$ cat src/rtl/mem_access_unit.sv
// -----------------------------------------------------------------------------
// mem_access_unit
//
// Request sequencer that sits directly in front of data_memory. One
// LOAD/STORE/PUSH/POP request is accepted at a time; the unit computes the
// effective address, drives the memory bus, absorbs the memory's one-cycle
// registered read latency and keeps a hardware stack pointer.
//
// Handshake: in_req is sampled only while out_busy is low (IDLE). A request
// presented while busy is dropped, not queued; the requester re-issues after
// it has seen the one-cycle out_done pulse. out_err is only meaningful while
// out_done is high.
//
// Ports
//   clk, rst_n      clock, asynchronous active-low reset
//   in_req          request strobe
//   in_op           00 LOAD, 01 STORE, 10 PUSH, 11 POP
//   in_base         base address (LOAD/STORE)
//   in_offset       signed 8-bit offset (LOAD/STORE)
//   in_wdata        write data (STORE/PUSH)
//   out_busy        high in every state except IDLE
//   out_done        one-cycle completion pulse
//   out_err         stack overflow/underflow, valid with out_done
//   out_rdata       last read result, held until the next successful read
//   out_sp          stack pointer (next free slot)
//   mem_addr        memory address
//   mem_write_en    memory write enable
//   mem_wdata       memory write data
//   mem_rdata       memory read data, valid the cycle after the address
//   dbg_state       current FSM state (0 IDLE, 1 ISSUE, 2 WAIT, 3 DONE)
// -----------------------------------------------------------------------------
module mem_access_unit #(
    parameter int                ADDR_W   = 10,
    parameter int                DATA_W   = 8,
    parameter logic [ADDR_W-1:0] SP_RESET = 10'h3FF,
    parameter logic [ADDR_W-1:0] SP_LIMIT = 10'h300
) (
    input  logic              clk,
    input  logic              rst_n,
    input  logic              in_req,
    input  logic [1:0]        in_op,
    input  logic [ADDR_W-1:0] in_base,
    input  logic [7:0]        in_offset,
    input  logic [DATA_W-1:0] in_wdata,
    output logic              out_busy,
    output logic              out_done,
    output logic              out_err,
    output logic [DATA_W-1:0] out_rdata,
    output logic [ADDR_W-1:0] out_sp,
    output logic [ADDR_W-1:0] mem_addr,
    output logic              mem_write_en,
    output logic [DATA_W-1:0] mem_wdata,
    input  logic [DATA_W-1:0] mem_rdata,
    output logic [1:0]        dbg_state
);

    localparam logic [1:0] S_IDLE  = 2'd0;
    localparam logic [1:0] S_ISSUE = 2'd1;
    localparam logic [1:0] S_WAIT  = 2'd2;
    localparam logic [1:0] S_DONE  = 2'd3;

    localparam logic [1:0] OP_LOAD  = 2'b00;
    localparam logic [1:0] OP_STORE = 2'b01;
    localparam logic [1:0] OP_PUSH  = 2'b10;
    localparam logic [1:0] OP_POP   = 2'b11;

    localparam logic [ADDR_W-1:0] ADDR_ONE = 1;

    logic [1:0]        state;
    logic [1:0]        op_q;
    logic              err_q;

    logic [ADDR_W-1:0] offset_ext;
    logic [ADDR_W-1:0] ls_addr;
    logic [ADDR_W-1:0] req_addr;
    logic              req_err;
    logic              req_write;
    logic              op_q_write;

    // Effective address for LOAD/STORE wraps modulo 2^ADDR_W by plain truncation.
    assign offset_ext = {{(ADDR_W-8){in_offset[7]}}, in_offset};
    assign ls_addr    = in_base + offset_ext;

    // STORE and PUSH are the writing ops: op[0] differs between them, so test explicitly.
    assign req_write  = (in_op == OP_STORE) || (in_op == OP_PUSH);
    assign op_q_write = (op_q == OP_STORE) || (op_q == OP_PUSH);

    always_comb begin
        req_addr = ls_addr;
        req_err  = 1'b0;
        case (in_op)
            OP_PUSH: begin
                req_addr = out_sp;
                req_err  = (out_sp < SP_LIMIT);
            end
            OP_POP: begin
                // out_sp points at the free slot, so the top item is one above it.
                req_addr = out_sp + ADDR_ONE;
                req_err  = (out_sp == SP_RESET);
            end
            default: begin
                req_addr = ls_addr;
                req_err  = 1'b0;
            end
        endcase
    end

    always_ff @(posedge clk or negedge rst_n) begin
        if (!rst_n) begin
            state        <= S_IDLE;
            op_q         <= OP_LOAD;
            err_q        <= 1'b0;
            out_sp       <= SP_RESET;
            out_rdata    <= '0;
            mem_addr     <= '0;
            mem_wdata    <= '0;
            mem_write_en <= 1'b0;
        end else begin
            case (state)
                S_IDLE: begin
                    if (in_req) begin
                        op_q  <= in_op;
                        err_q <= req_err;
                        if (req_err) begin
                            // Rejected stack op: no bus activity, straight to DONE.
                            state <= S_DONE;
                        end else begin
                            state        <= S_ISSUE;
                            mem_addr     <= req_addr;
                            mem_write_en <= req_write;
                            // Reads leave the last write data on the bus.
                            if (req_write) begin
                                mem_wdata <= in_wdata;
                            end
                        end
                    end
                end
                S_ISSUE: begin
                    mem_write_en <= 1'b0;
                    if (op_q_write) begin
                        if (op_q == OP_PUSH) begin
                            out_sp <= out_sp - ADDR_ONE;
                        end
                        state <= S_DONE;
                    end else begin
                        state <= S_WAIT;
                    end
                end
                S_WAIT: begin
                    out_rdata <= mem_rdata;
                    if (op_q == OP_POP) begin
                        out_sp <= out_sp + ADDR_ONE;
                    end
                    state <= S_DONE;
                end
                default: begin
                    err_q <= 1'b0;
                    state <= S_IDLE;
                end
            endcase
        end
    end

    assign out_busy  = (state != S_IDLE);
    assign out_done  = (state == S_DONE);
    assign out_err   = (state == S_DONE) && err_q;
    assign dbg_state = state;

endmodule

$ cat config.mk
export PLATFORM = asap7
export DESIGN_NAME = mem_access_unit
export DESIGN_NICKNAME = d
export VERILOG_FILES = /design/src/rtl/mem_access_unit.sv
export SDC_FILE = /design/constraint.sdc
export NUM_CORES = 1
export LEC_CHECK = 0
export BUFFER_PORTS_ARGS = -buffer_cell BUFx2_ASAP7_75t_R
export CORE_ASPECT_RATIO = 1.2
export CORE_MARGIN = 1
export CORE_UTILIZATION = 38
export CORNER = TC
export CTS_BUF_LIST = BUFx8_ASAP7_75t_R BUFx16f_ASAP7_75t_R
export DETAILED_ROUTE_END_ITERATION = 16
export GPL_ROUTABILITY_DRIVEN = 1
export PLACE_DENSITY = 0.64
export SYNTH_ARGS = -nofsm -noshare
export SYNTH_HDL_FRONTEND = slang
export SYNTH_SLANG_ARGS = --single-unit
$ cat constraint.sdc
# times in ps, capacitances in fF
create_clock -name clk -period 928 [get_ports clk]
set_input_delay 0 -clock clk [delete_from_list [all_inputs] [get_ports clk]]
set_output_delay 0 -clock clk [all_outputs]
set_load 3 [all_outputs]
=== Yosys cells after proc, flatten, opt, wreduce, memory -nomap -nowiden ===
Index checks and enable logic that the tools add are counted.

* Bitwise gates (word level): 2
* Equality and inequality tests: 15
* Multiplexer cells: 15
* Add/sub/neg operators: 3
* Reductions and logical operators: 14
* Magnitude comparators: 1

{| class="wikitable"
|+ Operator list
! kind !! count
|-
| $pmux W10 S2 || 2
|-
| $mux W10 || 3
|-
| $eq A2 B2 Y1 const B || 6
|-
| $add A10 B1 Y10 const B || 1
|-
| $add A10 B10 Y10 || 1
|-
| $eq A10 B10 Y1 const B || 1
|-
| $lt A10 B10 Y1 const B || 1
|-
| $ne A2 B2 Y1 const B || 5
|-
| $sub A10 B1 Y10 const B || 1
|-
| $reduce_and A4 Y1 || 2
|-
| $eq A2 B1 Y1 const B || 3
|-
| $pmux W1 S2 || 3
|-
| $pmux W2 S3 || 1
|-
| $reduce_and A3 Y1 || 2
|-
| $reduce_bool A2 Y1 || 3
|-
| $mux W1 || 4
|-
| $mux W2 || 2
|-
| $reduce_and A2 Y1 || 2
|-
| $logic_not A2 Y1 || 1
|-
| $logic_or A1 B1 Y1 || 2
|-
| $not A1 Y1 || 2
|-
| $reduce_or A2 Y1 || 1
|-
| $logic_and A1 B1 Y1 || 1
|}

* Logic and storage cells: 58
* Register bits: 42
* Input bits: 39
* Output and inout bits: 42

=== Logic depth before layout (Yosys ltp) ===
Gate-level depths: netlist of run 1.

* Word-level depth: 5
* Depth in mapped cells: 8
* Depth with buffers taken out: 8

=== Worst setup path before layout of run 1 ===
No wires, ideal clock.

* Path type: reg-to-reg
* Start point: register out_sp[2]
* End point: register mem_addr[2]
* Cell stages (with the launch flop): 7
* Period minus slack after synthesis: 324.5 ps
* Slack: 603.5 ps
* Setup time: 23.5 ps
* Required time: 904.5 ps
* Data arrival time: 300.9 ps
* Path buffers: 0
* Cells stage by stage: DFFASRHQNx1 -> OR3x2 -> OR4x1 -> OA21x2 -> AND2x2 -> OA211x2 -> AOI21x1

* Word-level cells in the longest chain between the ends: 4
* Elaborated cells on any way between the ends: 7
* Those cells by class: add/sub (1); order compare (1); eq/ne (1); mux (2); bitwise (1); reduce/logical (1)

{| class="wikitable"
|+ Ends and longest elaborated chain
! item !! RTL line !! text
|-
| start, declared || 49 || <nowiki>output logic [ADDR_W-1:0] out_sp,</nowiki>
|-
| start signal, assigned || 142 || <nowiki>out_sp <= out_sp - ADDR_ONE;</nowiki>
|-
| start signal, assigned || 152 || <nowiki>out_sp <= out_sp + ADDR_ONE;</nowiki>
|-
| $lt A10 B10 Y1 or $eq A10 B10 Y1 (tied branches) || 94, 99 ||
|-
| $pmux W1 S2 || 91 || <nowiki>case (in_op)</nowiki>
|-
| $not A1 Y1 (no source line) || n/a ||
|-
| $reduce_and A3 Y1 (no source line) || n/a ||
|-
| end signal, assigned || 129 || <nowiki>mem_addr <= req_addr;</nowiki>
|-
| end, declared || 50 || <nowiki>output logic [ADDR_W-1:0] mem_addr,</nowiki>
|}

Several ways; a longest one is shown, not always the timed one.
A chain may end at the register's enable or synchronous reset.

=== Worst setup path after layout of run 1 ===
* Start point: register state[1] (netlist: dbg_state[1])
* End point: register out_sp[4]

* Word-level cells in the longest chain between the ends: 3
* Elaborated cells on any way between the ends: 8
* Those cells by class: eq/ne (5); mux (1); reduce/logical (2)

{| class="wikitable"
|+ Ends and longest elaborated chain
! item !! RTL line !! text
|-
| start, declared || 69 || <nowiki>logic [1:0] state;</nowiki>
|-
| start signal, assigned || 110 || <nowiki>state <= S_IDLE;</nowiki>
|-
| start signal, assigned || 126 || <nowiki>state <= S_DONE;</nowiki>
|-
| start signal, assigned || 128 || <nowiki>state <= S_ISSUE;</nowiki>
|-
| $eq A2 B2 Y1 or $eq A2 B1 Y1 (tied branches) || 119 || <nowiki>case (state)</nowiki>
|-
| $ne A2 B2 Y1 (no source line) or $reduce_bool A2 Y1 (tied branches) || n/a ||
|-
| $reduce_and A4 Y1 (no source line) || n/a ||
|}

Several ways; a longest one is shown, not always the timed one.

==> impl_metrics.ini, run 1 <==
[status]
status = complete, but fails checks
violations = hold timing

[floorplanning]
dieWidth_um = 11.59
chipHeight_um = 13.50
core_um2 = 108.4
dieArea_um2 = 156.4
io_pins = 81
num_rows = 42
initial_core_util_pct = 38.66

[power_and_ir_drop]
p_leak_nw = 36.28
p_int_w = 0.0002032
sw_frac_of_total_pct = 40.81
combPwrFrac_pct = 52.9
switching_power_w = 0.0001401
pwr-share-seq_pct = 34.9
powerDensity_mw_per_mm2 = 6362
ir_drop_uv = 1971
clkPwrFrac_pct = 12.1

[critical_path]
r2r-start = dbg_state[1]$_DFFE_PN0P_
crit_type = reg -> reg
worst-path-max-fanout = 18
crit_required_ps = 960
path_common_cell = AND3x1
startpoint = dbg_state[1]$_DFFE_PN0P_
worstPathArrival_ps = 416
critPathMaxStageDelay_ps = 94
cp-start-kind = flip-flop
path_cells = INVx1 > NAND2x1 > AND3x1 > AND3x1 > OAI21x1 > XNOR2x2
critical-path-slowest-cell = DFFASRHQNx1
crit_path_end_kind = flip-flop

[global_routing]
grt_pass1_vias = 3079
gr-total-overflow = 0
grt_usage_pct = 7.284
grt_pass1_wl_um = 1476
grt_max_degree = 43

[synth]
synth.distinct_cells = 33
yosys_register_bits = 42
syn_area_um2 = 41.90
syn_inst = 314
syn_area_per_cell_um2 = 0.1334
ys_seq_area_share_pct = 38.00
yosys_warnings = 1

[clocking]
cts_made_buffers = 5
cts_hold_buf = 28
clock_path_buffers = 2
tritoncts = built
h-tree-depth = 2
cts_root_buf = BUFx8
numClockSinks = 42
cts_resized = 0
cts.clk_slew.worst_paths_ps = 17
clk_latency_ps = 49
post-cts-setup-buffers = 0

[routing]
drt_first_pass_iters = 4
post-route-drc-count = 0
wl_m3_um = 439
avgRoutedWirePerCell_um = 1.650
via_per_inst = 5.978
drt_iter0_drc = 65
wl_m4_um = 76
m2_length_um = 338
antenna_left = 0
num_vias = 3228
wl_um = 891

[run]
max_cap_viol_count = 0

[sta]
tightest_slew_ps = 209.2
slew-limit-headroom_pct = 34.62
fin_tns_setup_ps = 0
rsz0062_at_grt = false
setup_violations = 0
timing.hold.ws_ps = -1.814
fmax_mhz = 2605
finalCritPeriodShare_pct = 41.36
finalMaxSlewViolations = 0
period_minus_slack_ps = 383.8
hold_viol = 1
clock-skew-final_ps = 2.701

[finish]
post-route-util_pct = 49.80
antenna_cells = 0
layout-drive-gt1-share_pct = 43.42
layout_commonest_cell = BUFx2
synthToLayoutAreaGrowth_pct = 28.81
layout_common_cells = BUFx2, INVx1, DFFASRHQNx1, TIEHIx1, AO21x1
nets = 495
fillCellCount = 631

[place]
globalplace.congestion = 0.5358
io_buffers = 80
place_hpwl_um = 692.3

[worst_hold_path]
holdCritPathClass = in -> async
[worst paths after layout]
check / endpoint / slack, ps / cells past startpoint
hold / removal: mem_wdata[6]$_DFFE_PN0P_ / -2 / 2
hold reg to reg: mem_addr[6]$_DFFE_PN0P_ / 58 / 1
setup / recovery: out_sp[4]$_DFFE_PN1P_ / 544 / 6
min in group clk: out_rdata[2]$_DFFE_PN0P_ / 1 / 4
setup reg to reg: out_sp[4]$_DFFE_PN1P_ / 544 / 6
max in group asynchronous: out_sp[4]$_DFFE_PN1P_ / 830 / 2
[state kept, by name, summed over array words and instances, names as in the netlist]
register / count
mem_addr: 10
out_rdata: 8
op_q: 2
dbg_state: 2
out_sp: 10
mem_write_en: 1
mem_wdata: 8
err_q: 1
[worst max-delay path: cells and delay by family, from the launching register on]
family	cells	cell delay [ps]
XOR/XNOR	1	31
buffers and inverters	1	59
flip-flops	1	94
AND/OR/NAND/NOR	3	165
AO/OA/AOI/OAI	1	11
[logic make-up after synthesis]
kind of cell | count (synthesis) | share of synthesized area (%)
AOI/OAI and AO/OA | 76 | 18.58
xor gates and xnor gates | 33 | 12.67
adders and majority gates | 6 | 2.053
buffers and inverters | 62 | 7.864
DFF | 42 | 38.00
other | 1 | 0.1044
and+or+nand+nor | 94 | 20.74
[cell type report]
class                      count  area [um^2]  share of cell area [%]
tap                           84        2.449                   4.538
clock inverter                 2       0.1458                  0.2701
clock buffer                   6        1.050                   1.945
timing repair buffer         108        7.873                   14.59
sequential                    42        15.92                   29.50
multi-input combinational    209        22.64                   41.95
tie                           42        1.837                   3.404
inverter                      47        2.056                   3.809
[metrics by stage]
step           total power, W  setup WS [ps]  cells  instance area (um^2)
2_1_floorplan       0.0002589          603.5    355                 43.70
3_3_place_gp        0.0003004          561.1    504                 50.74
3_5_place_dp        0.0003020          551.7    504                 50.74
4_1_cts             0.0003456          547.6    540                 53.98
5_1_grt             0.0003573          528.2    540                 53.98
6_report            0.0003434          544.2    540                 53.98
[cells in the mapped netlist]
cell | n | area, um^2
INVx1 | 47 | 2.056
XNOR2x1 | 1 | 0.1750
NAND3x1 | 1 | 0.1604
OA21x2 | 13 | 1.327
AND2x2 | 12 | 1.050
NOR2x1 | 16 | 1.400
NAND2x1 | 11 | 0.9623
OAI21x1 | 5 | 0.5832
OA211x2 | 7 | 0.8165
MAJx2 | 5 | 0.6561
OR2x2 | 7 | 0.6124
OR5x1 | 1 | 0.1166
OR3x2 | 1 | 0.1021
OA22x2 | 3 | 0.4374
AND3x1 | 17 | 1.487
AO221x1 | 2 | 0.2916
AO21x1 | 37 | 3.237
FAx1 | 1 | 0.2041
AND5x1 | 1 | 0.1166
OR3x1 | 16 | 1.400
NOR3x1 | 2 | 0.3208
BUFx6f | 2 | 0.2916
OR4x1 | 5 | 0.5103
XNOR2x2 | 25 | 4.010
AO21x2 | 1 | 0.1021
TIEHIx1 | 1 | 0.04374
AO22x1 | 4 | 0.5249
NAND2x2 | 1 | 0.1458
BUFx2 | 13 | 0.9477
AND4x1 | 3 | 0.3062
AOI21x1 | 4 | 0.4666
DFFASRHQNx1 | 42 | 15.92
XOR2x2 | 7 | 1.123
[layer usage]
metal  global-route usage, %  part of all wire (%)
M2                     16.03                    38
M3                     14.53                    49
M4                     2.574                   8.5
M5                     2.504                   4.2
M6                         0                     0
M7                         0                     0
[power groups by stage]
stage	Combinational (W)	Sequential (W)	Clock (W)
floorplan	0.000149	0.000110	0
global placement	0.000180	0.000121	0
detailed placement	0.000181	0.000121	0
CTS	0.000183	0.000120	0.0000422
global route	0.000191	0.000122	0.0000440
finish	0.000182	0.000120	0.0000416
No activity file was read; power rests on OpenSTA's default activity.
==> run 2: changes to the inputs <==
Clock period 928 ps to 370 ps, I/O delays scaled along.
==> impl_metrics.ini, run 2 (same netlist as run 1, synthesis figures left out) <==
[sta]
clock-skew-final_ps = 2.233
rsz0062_at_grt = false
finalMaxSlewViolations = 0
fmax_mhz = 3079
timing.hold.ws_ps = 1.752
tightest_slew_ps = 198.8
slew-limit-headroom_pct = 37.87
fin_tns_setup_ps = 0
finalCritPeriodShare_pct = 87.78
hold_viol = 0
setup_violations = 0
period_minus_slack_ps = 324.8

[critical_path]
worst-path-max-fanout = 9
crit_required_ps = 401
crit_path_end = mem_addr[5]$_DFFE_PN0P_
reg2regPathDepth = 6
cp-start-kind = flip-flop
reg2reg_to = mem_addr[5]$_DFFE_PN0P_
rrSetupSlack_ps = 45
crit_path_end_kind = flip-flop
worstPathArrival_ps = 356
crit_type = reg -> reg
startpoint = out_sp[5]$_DFFE_PN1P_
r2r-start = out_sp[5]$_DFFE_PN1P_

[clocking]
post-cts-setup-buffers = 0
cts_made_buffers = 5
cts_root_buf = BUFx8
clock_path_buffers = 2
cts.clk_slew.worst_paths_ps = 17
numClockSinks = 42
tritoncts = built
h-tree-depth = 2
clk_latency_ps = 49

[status]
status = complete, no violations

[routing]
drt_iter0_drc = 78
wl_um = 886
drt_first_pass_iters = 3
post-route-drc-count = 0
avgRoutedWirePerCell_um = 1.614
via_per_inst = 5.845
num_vias = 3209
antenna_left = 0

[global_routing]
grt_usage_pct = 7.197
grt_pass1_wl_um = 1463
grt_pass1_vias = 3132
grt_max_degree = 43
gr-total-overflow = 0

[worst_hold_path]
holdCritPathClass = in -> async

[power_and_ir_drop]
p_leak_nw = 37.19
powerDensity_mw_per_mm2 = 15950
ir_drop_uv = 4907

[finish]
layout-drive-gt1-share_pct = 44.30
synthToLayoutAreaGrowth_pct = 30.45
layout_common_cells = BUFx2, INVx1, DFFASRHQNx1, TIEHIx1, AO21x1
fillCellCount = 601
reg_top3 = mem_addr (10), out_sp (10)
multi_input_area_um2 = 22.64
antenna_cells = 0
layout_commonest_cell = BUFx2
register_area_um2 = 15.92
nets = 504

[place]
place_hpwl_um = 699.6
globalplace.congestion = 0.5196
io_buffers = 80

[floorplanning]
num_rows = 42
dieArea_um2 = 156.4
core_um2 = 108.4
io_pins = 81
dieWidth_um = 11.59
chipHeight_um = 13.50
initial_core_util_pct = 38.66

[run]
max_cap_viol_count = 0
-- run 2: routing by layer --
metal  track usage [%]  vias up  wire length [um]
M7                   0        -                 0
M3               14.47      178               429
M4               2.752       37                92
M2               15.88     1704               332
M1                   -     1290                 -
M6                   0        0                 0
M5               2.078        0                32
-- run 2: timing repair --
item / CTS / global route
endpoints found under the hold margin: 52 / 0
resized for setup: 0 / 0
hold buffers: 27 / 0
-- run 2: final cells by class --
cell class	count	area share, %
inverters	47	3.761
well taps	84	4.481
clock buffers	5	1.600
flip-flops and latches	42	29.13
tie cells	42	3.361
multi-input cells	209	41.42
repair buffers	117	15.87
clock inverters	3	0.3734
-- run 2: worst max-delay path, cell delays in order (launching register included) --
cell         delay [ps]
DFFASRHQNx1          77
OR3x1                42
OR4x1                54
OA21x2               41
AND2x2               35
OA211x2              44
AOI21x1              13
-- run 2: through the flow --
stage,total power [W],cells,setup WS [ps],util (%),cell area (um^2)
after CTS,0.0008787,549,48.14,50.43,54.66
after global placement,0.0007745,514,47.89,47.62,51.61
after detailed placement,0.0007775,514,41.97,47.62,51.61
final,0.0008720,549,45.20,50.43,54.66
after floorplan,0.0006493,355,45.52,-,43.70
after global routing,0.0009075,549,34.11,50.43,54.66
-- run 2: worst min path at each step --
stage                       startpoint                        to  slack [ps]  cells after the start
after floorplan                  rst_n     out_sp[0]$_DFFE_PN1P_         -27                      0
after global placement     in_wdata[6]  mem_wdata[6]$_DFFE_PN0P_          25                      2
after detailed placement   in_wdata[5]  mem_wdata[5]$_DFFE_PN0P_          26                      2
after CTS                 mem_rdata[1]  out_rdata[1]$_DFFE_PN0P_           1                      4
after global routing      mem_rdata[0]  out_rdata[0]$_DFFE_PN0P_           2                      4
final                            rst_n  mem_wdata[6]$_DFFE_PN0P_           2                      2
-- run 2: power breakdown --
part,internal (W),switching [W]
Sequential,0.000230,0.0000487
Clock,0.0000490,0.0000468
Combinational,0.000238,0.000260
